--- src/rtl/matmul_job_sched_if.sv ---
`default_nettype none
// ----------------------------------------------------------------------------
// matmul_job_sched_if: job queue, controller and HASH-pacing signals. Rev 1.0
// ----------------------------------------------------------------------------
interface matmul_job_sched_if #(
  parameter int NBLK_W = 10
);
  logic              job_valid;
  logic              job_ready;
  logic [2:0]        job_mode;
  logic [NBLK_W-1:0] job_nblk;
  logic [2:0]        mem_mode;
  logic              calc_init;
  logic [3:0]        ctrl_state;
  logic              hash_blk_valid;
  logic              hash_blk_take;
  logic              hash_ready;
  logic              busy;
  logic              done;
  logic [2:0]        done_mode;
  logic              err;

  modport master (
    output job_valid, job_mode, job_nblk, ctrl_state, hash_blk_valid,
    input  job_ready, mem_mode, calc_init, hash_blk_take, hash_ready,
           busy, done, done_mode, err
  );

  modport slave (
    input  job_valid, job_mode, job_nblk, ctrl_state, hash_blk_valid,
    output job_ready, mem_mode, calc_init, hash_blk_take, hash_ready,
           busy, done, done_mode, err
  );
endinterface
`default_nettype wire

--- src/rtl/matmul_job_sched.sv ---
`default_nettype none
// ----------------------------------------------------------------------------
// matmul_job_sched: job FIFO + launch/pace/report FSM for the systolic memory
// controller; define MATMUL_SCHED_WDOG_EN for the RUN watchdog. Rev 1.0
// ----------------------------------------------------------------------------
module matmul_job_sched #(
  parameter int         DEPTH       = 4,
  parameter int         NBLK_W      = 10,
  parameter logic [3:0] WAIT_CODE   = 4'd3,
  parameter int         WDOG_CYCLES = 65536
) (
  input  logic              clk,
  input  logic              rst,
  matmul_job_sched_if.slave bus
);
  localparam int                AW       = $clog2(DEPTH);
  localparam int                CW       = AW + 1;
  localparam logic [CW-1:0]     FULL_CNT = CW'(DEPTH);
  localparam logic [NBLK_W-1:0] ONE_BLK  = NBLK_W'(1);

  typedef enum logic [2:0] {
    S_IDLE   = 3'd0,
    S_LAUNCH = 3'd1,
    S_RUN    = 3'd2,
    S_STOP   = 3'd3,
    S_REPORT = 3'd4
  } state_t;

  if (DEPTH < 2 || (DEPTH & (DEPTH - 1)) != 0 || WDOG_CYCLES < 1) begin : g_param_check
    $error("matmul_job_sched: DEPTH must be a power of two >= 2, WDOG_CYCLES >= 1");
  end

  logic [NBLK_W+2:0] fifo_mem [DEPTH];
  logic [AW-1:0]     wr_ptr, rd_ptr;
  logic [CW-1:0]     fifo_cnt;
  logic              fifo_empty, push, pop;
  logic [2:0]        head_mode;
  logic [NBLK_W-1:0] head_nblk;
  logic              head_legal;

  state_t            state;
  logic [2:0]        job_mode_q;
  logic [NBLK_W-1:0] job_nblk_q;
  logic [NBLK_W-1:0] blk_cnt;
  logic [NBLK_W-1:0] blk_next;
  logic [3:0]        prev_ctrl;
  logic              grant_pend;
  logic              block_edge;
  logic              hash_go;
  logic [2:0]        mem_mode_q;
  logic              calc_init_q, busy_q, done_q, err_q;
  logic [2:0]        done_mode_q;

  assign fifo_empty    = (fifo_cnt == '0);
  assign bus.job_ready = (fifo_cnt != FULL_CNT);
  assign push          = bus.job_valid && bus.job_ready;
  assign pop           = (state == S_IDLE) && !fifo_empty;
  assign {head_mode, head_nblk} = fifo_mem[rd_ptr];
  assign head_legal    = (head_mode != 3'd0) && (head_mode <= 3'd4);

  always_ff @(posedge clk) begin
    if (push) fifo_mem[wr_ptr] <= {bus.job_mode, bus.job_nblk};
  end

  always_ff @(posedge clk or posedge rst) begin
    if (rst) begin
      wr_ptr   <= '0;
      rd_ptr   <= '0;
      fifo_cnt <= '0;
    end else begin
      if (push) wr_ptr <= wr_ptr + AW'(1);
      if (pop)  rd_ptr <= rd_ptr + AW'(1);
      case ({push, pop})
        2'b10:   fifo_cnt <= fifo_cnt + CW'(1);
        2'b01:   fifo_cnt <= fifo_cnt - CW'(1);
        default: fifo_cnt <= fifo_cnt;
      endcase
    end
  end

  assign block_edge = (bus.ctrl_state == WAIT_CODE) && (prev_ctrl != WAIT_CODE);
  assign blk_next   = blk_cnt + ONE_BLK;
  // Never release on an edge cycle, so the final edge cannot leak a hash_ready.
  assign hash_go    = (state == S_RUN) && grant_pend && bus.hash_blk_valid &&
                      (bus.ctrl_state == WAIT_CODE) && !block_edge;

`ifdef MATMUL_SCHED_WDOG_EN
  localparam int             WDW       = $clog2(WDOG_CYCLES + 1);
  localparam logic [WDW-1:0] WDOG_LAST = WDW'(WDOG_CYCLES - 1);
  logic [WDW-1:0] wdog_cnt;
`endif

  always_ff @(posedge clk or posedge rst) begin
    if (rst) begin
      state       <= S_IDLE;
      job_mode_q  <= '0;
      job_nblk_q  <= '0;
      blk_cnt     <= '0;
      prev_ctrl   <= '0;
      grant_pend  <= 1'b0;
      mem_mode_q  <= '0;
      calc_init_q <= 1'b0;
      busy_q      <= 1'b0;
      done_q      <= 1'b0;
      done_mode_q <= '0;
      err_q       <= 1'b0;
`ifdef MATMUL_SCHED_WDOG_EN
      wdog_cnt    <= '0;
`endif
    end else begin
      prev_ctrl   <= bus.ctrl_state;
      calc_init_q <= 1'b0;
      done_q      <= 1'b0;
      err_q       <= 1'b0;
      case (state)
        S_IDLE: begin
          if (!fifo_empty) begin
            if (head_legal) begin
              state       <= S_LAUNCH;
              job_mode_q  <= head_mode;
              job_nblk_q  <= (head_nblk == '0) ? ONE_BLK : head_nblk;
              blk_cnt     <= '0;
              grant_pend  <= 1'b0;
              calc_init_q <= 1'b1;
              mem_mode_q  <= head_mode;
              busy_q      <= 1'b1;
            end else begin
              err_q <= 1'b1;
            end
          end
        end
        S_LAUNCH: begin
          state <= S_RUN;
`ifdef MATMUL_SCHED_WDOG_EN
          wdog_cnt <= '0;
`endif
        end
        S_RUN: begin
          if (hash_go) grant_pend <= 1'b0;
          if (block_edge) begin
            blk_cnt <= blk_next;
            if (blk_next == job_nblk_q) begin
              state       <= S_STOP;
              calc_init_q <= 1'b1;
              mem_mode_q  <= '0;
              grant_pend  <= 1'b0;
            end else begin
              grant_pend <= 1'b1;
            end
          end
`ifdef MATMUL_SCHED_WDOG_EN
          if (block_edge) begin
            wdog_cnt <= '0;
          end else if (wdog_cnt == WDOG_LAST) begin
            err_q       <= 1'b1;
            state       <= S_STOP;
            calc_init_q <= 1'b1;
            mem_mode_q  <= '0;
            grant_pend  <= 1'b0;
          end else begin
            wdog_cnt <= wdog_cnt + WDW'(1);
          end
`endif
        end
        S_STOP: begin
          state       <= S_REPORT;
          done_q      <= 1'b1;
          done_mode_q <= job_mode_q;
        end
        S_REPORT: begin
          state  <= S_IDLE;
          busy_q <= 1'b0;
        end
        default: begin
          state  <= S_IDLE;
          busy_q <= 1'b0;
        end
      endcase
    end
  end

  assign bus.mem_mode      = mem_mode_q;
  assign bus.calc_init     = calc_init_q;
  assign bus.hash_ready    = hash_go;
  assign bus.hash_blk_take = hash_go;
  assign bus.busy          = busy_q;
  assign bus.done          = done_q;
  assign bus.done_mode     = done_mode_q;
  assign bus.err           = err_q;
endmodule
`default_nettype wire

--- src/flat_wrapper.sv ---
// flat-port wrapper written by rule: the top's interface ports become plain ports
module matmul_job_sched_flat 
#(
  parameter int         DEPTH       = 4,
  parameter int         NBLK_W      = 10,
  parameter logic [3:0] WAIT_CODE   = 4'd3,
  parameter int         WDOG_CYCLES = 65536
)
  (clk, rst, bus_job_valid, bus_job_mode, bus_job_nblk, bus_ctrl_state, bus_hash_blk_valid, bus_job_ready, bus_mem_mode, bus_calc_init, bus_hash_blk_take, bus_hash_ready, bus_busy, bus_done, bus_done_mode, bus_err);
  matmul_job_sched_if #(.NBLK_W(NBLK_W)) bus_i ();
  input  logic clk;
  input  logic rst;
  input wire logic [$bits(bus_i.job_valid)-1:0] bus_job_valid;
  input wire logic [$bits(bus_i.job_mode)-1:0] bus_job_mode;
  input wire logic [$bits(bus_i.job_nblk)-1:0] bus_job_nblk;
  input wire logic [$bits(bus_i.ctrl_state)-1:0] bus_ctrl_state;
  input wire logic [$bits(bus_i.hash_blk_valid)-1:0] bus_hash_blk_valid;
  output wire logic [$bits(bus_i.job_ready)-1:0] bus_job_ready;
  output wire logic [$bits(bus_i.mem_mode)-1:0] bus_mem_mode;
  output wire logic [$bits(bus_i.calc_init)-1:0] bus_calc_init;
  output wire logic [$bits(bus_i.hash_blk_take)-1:0] bus_hash_blk_take;
  output wire logic [$bits(bus_i.hash_ready)-1:0] bus_hash_ready;
  output wire logic [$bits(bus_i.busy)-1:0] bus_busy;
  output wire logic [$bits(bus_i.done)-1:0] bus_done;
  output wire logic [$bits(bus_i.done_mode)-1:0] bus_done_mode;
  output wire logic [$bits(bus_i.err)-1:0] bus_err;
  assign bus_i.job_valid = bus_job_valid;
  assign bus_i.job_mode = bus_job_mode;
  assign bus_i.job_nblk = bus_job_nblk;
  assign bus_i.ctrl_state = bus_ctrl_state;
  assign bus_i.hash_blk_valid = bus_hash_blk_valid;
  assign bus_job_ready = bus_i.job_ready;
  assign bus_mem_mode = bus_i.mem_mode;
  assign bus_calc_init = bus_i.calc_init;
  assign bus_hash_blk_take = bus_i.hash_blk_take;
  assign bus_hash_ready = bus_i.hash_ready;
  assign bus_busy = bus_i.busy;
  assign bus_done = bus_i.done;
  assign bus_done_mode = bus_i.done_mode;
  assign bus_err = bus_i.err;
  matmul_job_sched #(.DEPTH(DEPTH), .NBLK_W(NBLK_W), .WAIT_CODE(WAIT_CODE), .WDOG_CYCLES(WDOG_CYCLES)) u_core (.clk(clk), .rst(rst), .bus(bus_i));
endmodule
--- config.mk ---
export PLATFORM = asap7
export DESIGN_NAME = matmul_job_sched_flat
export DESIGN_NICKNAME = d
export VERILOG_FILES = /design/src/rtl/matmul_job_sched_if.sv /design/src/rtl/matmul_job_sched.sv /design/src/flat_wrapper.sv
export SDC_FILE = /design/constraint.sdc
export NUM_CORES = 1
export LEC_CHECK = 0
export BUFFER_PORTS_ARGS = -buffer_cell BUFx4_ASAP7_75t_R
export CAP_MARGIN = 5
export CORE_MARGIN = 0.75
export CORE_UTILIZATION = 30
export CORNER = TC
export DETAILED_ROUTE_END_ITERATION = 6
export SYNTH_ARGS = -nofsm -noshare
export SYNTH_HDL_FRONTEND = slang
export SYNTH_SLANG_ARGS = --single-unit
--- constraint.sdc ---
# times in ps, capacitances in fF
create_clock -name clk -period 480 [get_ports clk]
set_clock_uncertainty 10 [all_clocks]
set_input_delay 48 -clock clk [delete_from_list [all_inputs] [get_ports clk]]
set_output_delay 48 -clock clk [all_outputs]
set_load 5 [all_outputs]
==> impl_results.md, run 1 <==
* Status: finished clean
* Diode count at 0
* Post-synth ARST share at 0.4800
* P per Cell Area at 16510 nW/µm²
* WP buf/inv at 1
* Post-route ant nets at 0
* Top FF cell, synth: DFFHQNx1
* Post-Synthesis Cells at 515
* Worst Path Max Fanout at 36
* Row cnt at 56
* Top Metal Used: M5
* Xor-xnor portion of the synthesized cell area at 0.04837
* WL M3 at 601 µm
* Syn_area_per_cell at 0.1358 µm²
* Worst setup margin at 50.46 ps
* Die Span X at 16.77 µm
* Clk Latency, worst-skew pair at 70 ps
* Final instance area at 81.90 µm²
* TritonCTS clock tree: done
* Endpoint class of the critical path: register
* Routability cong. at 0.5376
* Final Setup Violations at 0
* Clock-pin slew on the worst setup and hold paths at 35 ps
* DRT M2 WL at 548 µm
* M4 wire length at 59 µm
* Fin cells at 724
* # H-tree levels at 3
* Most common cell in the netlist: INVx1
* CTS Hold Bufs at 21
* Largest family of logic cells by synthesized area: simple AND/OR/NAND/NOR gates
* Power, Total at 1.353 mW
* Worst-case clock buffer depth at 2
* Post-DP Area at 77.26 µm²
* IO Count at 34
* Post-synth top cells: INVx1 (66), AO21x1 (65), NOR2x1 (61), DFFHQNx1 (52), DFFASRHQNx1 (48)
* Nets@finish at 628
* Fmax at 2.328 GHz
* Part of the Yosys area used for sequential elements at 0.4771
* Final core occ at 0.3557
* Max-slew violation count at 0
* Top delay family on crit path: simple AND/OR/NAND/NOR gates
* Critical path arrival at 470 ps
* Min Hold Slack at 7.308 ps
* HPWL after DPL at 870.1 µm
* Via count at 4524
* RSZ-0062 raised after global routing: no
* Worst path max stage delay at 113 ps
* Starting Density at 0.3037
* First-pass GRT wire length at 2057 µm
* Iter 0 DRT Violations at 110
* Filler Cells Inserted at 1054
* Fin crit share at 0.8949
* Sequential Power Share at 0.380
* Core Area at 230.2 µm²
* Total Routing Usage GR at 0.05578
* Leakage at 57.32 nW
* Synth warnings at 1
* Adder-Cell Fraction of Synth Area at 0
* Die area at 281.1 µm²
* Min-delay worst type: input port to register
* # Post-CTS Setup Buffers at 0
* Wire per inst at 1.706 µm
* Switching share of total power at 0.3857
* Yosys reg bits at 100
* Least-Margin Pin Slew at 210.5 ps
* Top cells by area, synth: DFFASRHQNx1 (26%), DFFHQNx1 (22%), AO21x1 (8.1%)
* Slowest cell on crit path: DFFASRHQNx1
* Root buffer cell: BUFx4
* Placed cell count at 687
* Post-CTS sizing at 0
* Pin count of the biggest net entering global routing at 49
* Grt total ovfl at 0
* Die Ht at 16.77 µm
* Crit Path Category: register to register
* Worst Path Required at 521 ps
* Worst path most repeated cell: OR5x1
* Max-Slew Margin vs Limit at 0.3420
* TritonRoute pass-1 iters at 4
* Post-route DRC at 0
* VDD IR max at 5.430 mV
* Setup TNS at 0 ps
* Simple-gate area share of the yosys netlist at 0.2202
* Vias per std cell at 6.249
* Endpoints failing hold at 0
* Compound-cell area share of the yosys netlist at 0.1854
* Netlist area before placement at 69.93 µm²
* Vias in the first global route at 4382
* Clock power frac at 0.124
* Cell taking the most area after synthesis: DFFASRHQNx1
* CP Launch Type: register
* Setup WS pre-CTS at 54.40 ps
* Combinational Power Share at 0.495
* Synth-to-layout area growth at 17.12%
* Buffers on Ports at 33
* Synth top area share at 0.2602
* Synth cell types at 24
* Max Cap Violations at 0
* Total Wirelength at 1235 µm
* Psw at 0.5217 mW
* P_int at 0.8308 mW
* Fin crit period at 429.5 ps
* Share of layout cells above drive strength 1 at 0.2598
* TritonCTS Sinks at 100
* TritonCTS Buffers at 9
* CP Cell Sequence: BUFx3 > NAND2x1 > OA211x2 > OR4x1 > OR5x1 > OR5x1 > AND3x1 > AOI21x1
## cell families (layout without fill, tap and decap cells)
kind of cell	count (synthesis)	count (layout)
compound gates	129	129
buf+inv	92	142
other cells	1	48
flops	100	100
xor+xnor	21	21
simple gates	172	172
## worst min-delay path, stage by stage
cell and delay [ps]:
BUFx2 15, BUFx4 25, BUFx2 18
## final timing paths
| path | from | slack, ps | end | cells after the start |
|---|---|---|---|---|
| worst max-delay path | u_core.rd_ptr[0] | 50 | u_core.job_nblk_q[0] | 8 |
| worst min-delay path | bus_ctrl_state[1] | 7 | u_core.prev_ctrl[1] | 3 |
| worst max register to register | u_core.rd_ptr[0] | 50 | u_core.job_nblk_q[0] | 8 |
| worst min register to register | u_core.bus.mem_mode[0] | 48 | u_core.bus.mem_mode[0] | 1 |
| max in group asynchronous | rst | 397 | u_core.job_nblk_q[6] | 2 |
| min in group asynchronous | rst | 22 | u_core.bus.done | 2 |
## power groups by stage
stage                     clock, mW  sequential, mW  combinational (mW)
after floorplan                   0           0.511               0.600
after global placement            0           0.525               0.662
after detailed placement          0           0.525               0.668
after CTS                     0.170           0.515               0.674
after global routing          0.179           0.522               0.705
final                         0.168           0.515               0.670
## final cells by class
cell class                 instances  area (µm²)  area share
clock buffer                      10       1.356     0.01656
clock inverter                     6       1.750     0.02136
inverter                          66       2.901     0.03543
multi-input combinational        322       31.74      0.3876
sequential                       100       33.36      0.4073
tap                              112       3.266     0.03988
tie                               48       2.100     0.02564
timing repair buffer              60       5.424     0.06623
## placed cells by master, fill, tap and decap left out, types with 7 or more instances in the layout
| cell type | Yosys | routed |
|---|---|---|
| OR4x1 | 8 | 8 |
| DFFHQNx1 | 52 | 52 |
| OR2x2 | 11 | 11 |
| OR3x1 | 15 | 15 |
| AND3x1 | 20 | 20 |
| BUFx2 | 26 | 21 |
| XNOR2x2 | 16 | 16 |
| OR5x1 | 7 | 7 |
| NOR2x1 | 61 | 61 |
| DFFASRHQNx1 | 48 | 48 |
| AND2x2 | 10 | 10 |
| OA21x2 | 19 | 19 |
| OAI21x1 | 8 | 8 |
| OA211x2 | 22 | 22 |
| TIEHIx1 | 1 | 48 |
| BUFx4 | 0 | 42 |
| INVx1 | 66 | 65 |
| NAND2x1 | 38 | 38 |
| AO21x1 | 65 | 65 |
| AOI21x1 | 7 | 7 |
## sequential cells by signal (all words and copies together) (netlist names)
signal	cells
u_core.blk_cnt	10
u_core.bus.err	1
u_core.grant_pend	1
u_core.prev_ctrl	4
u_core.bus.busy	1
u_core.rd_ptr	2
u_core.job_mode_q	3
u_core.state	3
u_core.job_nblk_q	10
u_core.fifo_mem	52
u_core.bus.done_mode	3
u_core.fifo_cnt	3
u_core.bus.done	1
u_core.wr_ptr	2
u_core.bus.calc_init	1
u_core.bus.mem_mode	3
## layer usage
layer / track usage / vias up
M1: - / 1829
M2: 0.1301 / 2514
M3: 0.1117 / 153
M4: 0.01577 / 28
M5: 0.01507 / 0
M6: 0 / 0
M7: 0 / -
(Power assumes the default switching activity.)
==> run 2: changes to the inputs <==
--- a/config.mk
+++ b/config.mk
@@ -8,7 +8,7 @@
 export BUFFER_PORTS_ARGS = -buffer_cell BUFx4_ASAP7_75t_R
 export CAP_MARGIN = 5
 export CORE_MARGIN = 0.75
-export CORE_UTILIZATION = 30
+export CORE_UTILIZATION = 25
 export CORNER = TC
 export DETAILED_ROUTE_END_ITERATION = 6
 export SYNTH_ARGS = -nofsm -noshare
==> run 2 against run 1 <==
  * Critical path depth unchanged
  * Wire length down 2.1%
  * Sequential share of layout area up 0.26 points
  * Clock power down 11%
  * Register-to-register slack better by 17 ps
  * Non-clock buffer count up 2
  * Hold slack better by 2.7 ps
  * Core utilization down 6.0 points
  * Fmax up 4.2%
  * Count of clock-buffer cells in the layout up 3
==> impl_results.md, run 2 (synthesis gave the netlist of run 1 again) <==
* TritonCTS Sinks at 100 (unchanged)
* Worst path max stage delay at 115 ps (+2 ps)
* Fmax at 2.425 GHz (+4.2%)
* Min Hold Slack at 10.05 ps (+2.744 ps)
* Row cnt at 61 (+8.9%)
* Top delay family on crit path: simple AND/OR/NAND/NOR gates
* Post-route DRC at 0 (unchanged)
* Power, Total at 1.337 mW (-1.2%)
* # H-tree levels at 3 (unchanged)
* Flop2flop setup slack at 68 ps (+17 ps)
* Grt total ovfl at 0 (unchanged)
* Iter 0 DRT Violations at 85 (-23%)
* Post-route ant nets at 0 (unchanged)
* Psw at 0.5023 mW (-3.7%)
* Pin count of the biggest net entering global routing at 49 (unchanged)
* Combinational Power Share at 0.503 (+0.008)
* Fin crit period at 412.4 ps (-17.17 ps)
* Endpoint class of the critical path: register
* Final instance area at 81.37 µm² (-0.64%)
* Top reg by flops: u_core.fifo_mem
* First-pass GRT wire length at 1975 µm (-4.0%)
* Core Area at 274.8 µm² (+19%)
* Worst path most repeated cell: OR5x1
* Worst Path Required at 518 ps (-3 ps)
* Crit Path Category: register to register
* Least-Margin Pin Slew at 224.4 ps (+13.84 ps)
* Vias in the first global route at 4185 (-4.5%)
* IO Count at 34 (unchanged)
* Max reg flops at 52 (unchanged)
* Critical path arrival at 450 ps (-21 ps)
* Wire per inst at 1.643 µm (-3.7%)
* Via count at 4477 (-1.0%)
* Fin crit share at 0.8591 (-0.03576)
* Buffers on Ports at 33 (unchanged)
* Starting Density at 0.2544 (-0.04926)
* CP Launch Type: register
* Die Ht at 18.22 µm (+8.7%)
* TritonCTS clock tree: done
* Max Cap Violations at 0 (unchanged)
* Die Span X at 18.22 µm (+8.7%)
* Final Setup Violations at 0 (unchanged)
* Filler Cells Inserted at 1280 (+21%)
* Share of layout cells above drive strength 1 at 0.2622 (+0.002411)
* Vias per std cell at 6.083 (-2.7%)
* Clock-pin slew on the worst setup and hold paths at 30 ps (-4 ps)
* Area of the multi-input gates at 31.74 µm² (unchanged)
* WP buf/inv at 1 (unchanged)
* CP Cell Sequence: BUFx3 > NAND2x1 > OA211x2 > OR4x1 > OR5x1 > OR5x1 > AND3x1 > AOI21x1
* Slowest cell on crit path: DFFASRHQNx1
* Diode count at 0 (unchanged)
* Worst-case clock buffer depth at 2 (unchanged)
* Die area at 332.1 µm² (+18%)
* M4 wire length at 65 µm (+10%)
* Largest registers: u_core.fifo_mem x52, u_core.blk_cnt x10, u_core.job_nblk_q x10
* Total Routing Usage GR at 0.04631 (-0.009470)
* Switching share of total power at 0.3757 (-0.009977)
* Max-slew violation count at 0 (unchanged)
* Nets@finish at 630 (+0.32%)
* Post-DP Area at 77.73 µm² (+0.60%)
* Leakage at 57.07 nW (-0.43%)
* Worst Path Max Fanout at 21 (-42%)
* Total Wirelength at 1209 µm (-2.1%)
* Commonest cells after routing, fill and taps aside: INVx1 (65), AO21x1 (65), NOR2x1 (61)
* # Post-CTS Setup Buffers at 0 (unchanged)
* Status: finished clean
* Clk Latency, worst-skew pair at 67 ps (-3 ps)
* VDD IR max at 5.404 mV (-0.48%)
* HPWL after DPL at 851.2 µm (-2.2%)
* Setup TNS at 0 ps (unchanged)
* Sequential Power Share at 0.385 (+0.005)
* TritonCTS Buffers at 9 (unchanged)
* Reg area at 33.36 µm² (unchanged)
* Root buffer cell: BUFx4
* Routability cong. at 0.5298 (-1.5%)
* Endpoints failing hold at 0 (unchanged)
* Max-Slew Margin vs Limit at 0.2988 (-0.04324)
* Clock power frac at 0.112 (-0.012)
* P per Cell Area at 16430 nW/µm² (-0.52%)
* RSZ-0062 raised after global routing: no
* P_int at 0.8345 mW (+0.45%)
* Synth-to-layout area growth at 16.37%
* WL M3 at 547 µm (-9.0%)
* TritonRoute pass-1 iters at 2 (-2)
* Min-delay worst type: input port to register
* DRT M2 WL at 577 µm (+5.3%)
-- run 2: area by class of cell --
type,count,area share
Clock inverter,3,0.006271
Sequential cell,100,0.4100
Inverter,66,0.03566
Timing Repair Buffer,62,0.06880
Multi-Input combinational cell,322,0.3901
Tie cell,48,0.02580
Tap cell,122,0.04372
Clock buffer,13,0.01971
-- run 2: worst paths after layout --
kind                                                to  cells past startpoint                    from
worst max register to register    u_core.job_nblk_q[0]                      8        u_core.rd_ptr[0]
max in group asynchronous             u_core.rd_ptr[1]                      2                     rst
worst min-delay path               u_core.prev_ctrl[1]                      3       bus_ctrl_state[1]
worst min register to register  u_core.bus.mem_mode[1]                      1  u_core.bus.mem_mode[1]
min in group asynchronous              u_core.bus.done                      2                     rst
worst max-delay path              u_core.job_nblk_q[0]                      8        u_core.rd_ptr[0]
-- run 2: stage by stage --
step                      utilization  worst slack [ps]  std cells
after floorplan                     -             97.56        562
after global placement         0.2828             73.58        699
after detailed placement       0.2828             69.24        699
after CTS                      0.2961             69.56        736
after global routing           0.2961             55.78        736
final                          0.2961             67.63        736
-- run 2: metal layers --
metal,track usage,part of all wire,vias to the layer above
M2,0.1162,0.48,2474
M5,0.01050,0.016,0
M4,0.01434,0.054,25
M7,0,0,-
M6,0,0,0
M3,0.08643,0.45,143
M1,-,-,1835
-- run 2: power by group through the flow --
stage | Sequential (mW) | Clock (mW) | Combinational, mW
2_1_floorplan | 0.511 | 0 | 0.600
3_3_place_gp | 0.525 | 0 | 0.670
3_5_place_dp | 0.524 | 0 | 0.673
4_1_cts | 0.515 | 0.153 | 0.677
5_1_grt | 0.522 | 0.160 | 0.710
6_report | 0.514 | 0.150 | 0.673
-- run 2: repair_timing --
item	CTS	global route
gates resized for setup	0	0
hold buffers	21	0
hold endpoints to repair	55	0
-- run 2: worst min-delay path: cells and delay by family --
family / cells / cell delay (ps)
buffers and inverters: 3 / 58
==> run 3: changes to the inputs <==
--- a/config.mk
+++ b/config.mk
@@ -5,6 +5,7 @@
 export SDC_FILE = /design/constraint.sdc
 export NUM_CORES = 1
 export LEC_CHECK = 0
+export ABC_AREA = 1
 export BUFFER_PORTS_ARGS = -buffer_cell BUFx4_ASAP7_75t_R
 export CAP_MARGIN = 5
 export CORE_MARGIN = 0.75
==> run 3 against run 2 <==
  * Sequential cell count unchanged
  * Worst setup slack improved by 9.9 ps
  * Count of clock-buffer cells in the layout down 3
  * Combinational power grew 2%
  * Cell count increased by 3.8%
  * Design area increased by 4.0%
  * Critical path type unchanged
  * Largest cell class is now multi-input combinational cells
  * Largest power group unchanged
==> impl_results.md, run 3 <==
* Status: finished clean
* Max-slew violation count at 0 (unchanged)
* Pin count of the biggest net entering global routing at 49 (unchanged)
* Leakage at 58.63 nW (+2.7%)
* CP Launch Type: register
* Area of the multi-input gates at 35.59 µm² (+12%)
* P per Cell Area at 15570 nW/µm² (-5.3%)
* Netlist area before placement at 73.72 µm² (+5.4%)
* Final Setup Violations at 0 (unchanged)
* Post-route DRC at 0 (unchanged)
* TritonCTS Buffers at 9 (unchanged)
* Cell count of the worst hold path at 3 (unchanged)
* Routing usage on M3 at 0.09424 (+0.007812)
* M4 wire length at 53 µm (-18%)
* Synth top area share at 0.2468 (-0.01338)
* Global Route M4 Usage at 0.008525 (-0.005819)
* Commonest cells after routing, fill and taps aside: AO21x1 (89), NOR2x1 (66), NAND2x1 (60)
* Diode count at 0 (unchanged)
* Buffers on Ports at 33 (unchanged)
* Flop2flop setup slack at 78 ps (+10 ps)
* Worst Hold Endpoint: u_core.prev_ctrl[1]
* VDD IR max at 3.133 mV (-42%)
* Worst Path Max Fanout at 21 (unchanged)
* Hold_sp: bus_ctrl_state[1]
* Fin crit period at 402.4 ps (-9.943 ps)
* Crit Path Category: register to register
* Die area at 348.6 µm² (+5.0%)
* Post-route ant nets at 0 (unchanged)
* DRT M2 WL at 574 µm (-0.52%)
* Top FF cell, synth: DFFHQNx1
* Endpoint class of the critical path: register
* Global-route M2 utilization at 0.1146 (-0.001635)
* Critical R2R Launch: u_core.rd_ptr[1]
* Final instance area at 84.62 µm² (+4.0%)
* Max-Slew Margin vs Limit at 0.2233 (-0.07554)
* TritonCTS Sinks at 100 (unchanged)
* Row cnt at 63 (+3.3%)
* Synth cell types at 33 (+38%)
* Vias in the first global route at 4291 (+2.5%)
* Nets@finish at 654 (+3.8%)
* Total Wirelength at 1288 µm (+6.5%)
* Max reg flops at 52 (unchanged)
* Reg-to-Reg End: u_core.job_nblk_q[2]
* Cell taking the most area after synthesis: DFFASRHQNx1
* Starting Density at 0.2532 (-0.001279)
* # Post-CTS Setup Buffers at 0 (unchanged)
* Grt total ovfl at 0 (unchanged)
* Min-delay worst type: input port to register
* Worst Path Required at 522 ps (+4 ps)
* Synth warnings at 1 (unchanged)
* Iter 0 DRT Violations at 131 (+54%)
* # H-tree levels at 3 (unchanged)
* WL M3 at 632 µm (+16%)
* Post-synth ARST share at 0.4800 (unchanged)
* Core Area at 291.2 µm² (+6.0%)
* Reg area at 33.36 µm² (unchanged)
* Share of layout cells above drive strength 1 at 0.2414 (-0.02084)
* Syn_area_per_cell at 0.1365 µm² (+0.54%)
* First-pass GRT wire length at 2094 µm (+6.0%)
* Most common cell in the netlist: AO21x1
* Post-synth top cells: AO21x1 (89), NOR2x1 (66), NAND2x1 (60), INVx1 (54), DFFHQNx1 (52)
* Clock-pin slew on the worst setup and hold paths at 32 ps (+2 ps)
* Clk Latency, worst-skew pair at 69 ps (+2 ps)
* Fmax at 2.485 GHz (+2.5%)
* Top reg by flops: u_core.fifo_mem
* Post-DP Area at 81.17 µm² (+4.4%)
* Top cells by area, synth: DFFASRHQNx1 (25%), DFFHQNx1 (21%), AO21x1 (11%)
* Synth-to-layout area growth at 14.80%
* Post-Synthesis Cells at 540 (+4.9%)
* Fin crit share at 0.8384 (-0.02071)
* Vias per std cell at 6.123 (+0.66%)
* Wire per inst at 1.686 µm (+2.6%)
* HPWL after DPL at 928.9 µm (+9.1%)
* Worst-case clock buffer depth at 2 (unchanged)
* Setup TNS at 0 ps (unchanged)
* Die Span X at 18.67 µm (+2.5%)
* Root buffer cell: BUFx4
* IO Count at 34 (unchanged)
* Part of the Yosys area used for sequential elements at 0.4525 (-0.02453)
* TritonRoute pass-1 iters at 3 (+1)
* Die Ht at 18.67 µm (+2.5%)
* Filler Cells Inserted at 1313 (+2.6%)
* Routability cong. at 0.5466 (+3.2%)
* Most common cell after layout, fill and taps aside: AO21x1
* RSZ-0062 raised after global routing: no
* Busiest layer in global routing: M2
* R2r worst-path depth at 9 (+1)
* Yosys reg bits at 100 (unchanged)
* Total Routing Usage GR at 0.04728 (+0.0009780)
* Endpoints failing hold at 0 (unchanged)
* Largest registers: u_core.fifo_mem x52, u_core.blk_cnt x10, u_core.job_nblk_q x10
* Via count at 4678 (+4.5%)
* Critical path arrival at 444 ps (-6 ps)
* Max Cap Violations at 0 (unchanged)
* Post-CTS sizing at 0 (unchanged)
* Least-Margin Pin Slew at 248.6 ps (+24.17 ps)
* TritonCTS clock tree: done
[run 3: kinds of logic after synthesis]
| group | share of synthesized area |
|---|---|
| xor gates and xnor gates | 0.02828 |
| DFF | 0.4525 |
| and+or+nand+nor | 0.2492 |
| other | 0.0005934 |
| AOI/OAI and AO/OA | 0.2053 |
| buffers and inverters | 0.06408 |
[run 3: what timing repair did]
item	in CTS	in global routing
endpoints found under the hold margin	56	0
hold buffers	21	0
setup endpoints to repair	0	0
[run 3: power breakdown]
group          switching, mW  leakage (nW)  total, mW  internal [mW]
Sequential            0.0829          19.7      0.493          0.410
Combinational          0.366          36.8      0.684          0.318
Clock                 0.0931          2.08      0.140         0.0468
Total                  0.542          58.6       1.32          0.775
[run 3: critical path, cell delays in order, from the launching register on]
cell and delay, ps:
DFFASRHQNx1 104, BUFx3 53, AO21x1 33, OAI22x1 23
NOR2x1 22, OR2x2 39, NAND2x2 33, INVx2 32
NOR2x1 15, AO21x1 18
[run 3: area by class of cell]
cell class | count | share of cell area
multi-input combinational | 358 | 0.4206
clock inverter | 6 | 0.01051
timing repair buffer | 59 | 0.06306
sequential | 100 | 0.3942
inverter | 57 | 0.03119
tap | 126 | 0.04342
tie | 48 | 0.02481
clock buffer | 10 | 0.01223
[run 3: per-layer routing]
metal  share of wire  up-vias
M4             0.041       36
M6                 0        0
M7                 0        -
M2              0.45     2605
M3              0.49      160
M5             0.021        0
M1                 -     1877
[run 3: worst max-delay path by stage]
stage | slack (ps) | start | cells past startpoint | to
2_1_floorplan | 146 | u_core.state[1] | 8 | bus_hash_ready
3_3_place_gp | 76 | u_core.rd_ptr[1] | 9 | u_core.bus.mem_mode[0]
3_5_place_dp | 72 | u_core.rd_ptr[1] | 9 | u_core.bus.mem_mode[0]
4_1_cts | 74 | u_core.rd_ptr[1] | 9 | u_core.bus.mem_mode[0]
5_1_grt | 56 | u_core.rd_ptr[1] | 9 | u_core.bus.mem_mode[1]
6_report | 78 | u_core.rd_ptr[1] | 9 | u_core.job_nblk_q[2]
[run 3: metrics by stage]
step	util	cells	power [mW]	hold WS (ps)	worst slack, ps
3_3_place_gp	0.2788	727	1.187	50.15	76.35
3_5_place_dp	0.2788	727	1.190	49.93	71.55
5_1_grt	0.2906	764	1.375	3.466	55.74
2_1_floorplan	-	587	1.124	27.62	145.8
6_report	0.2906	764	1.317	8.183	77.57
4_1_cts	0.2906	764	1.329	6.768	73.69
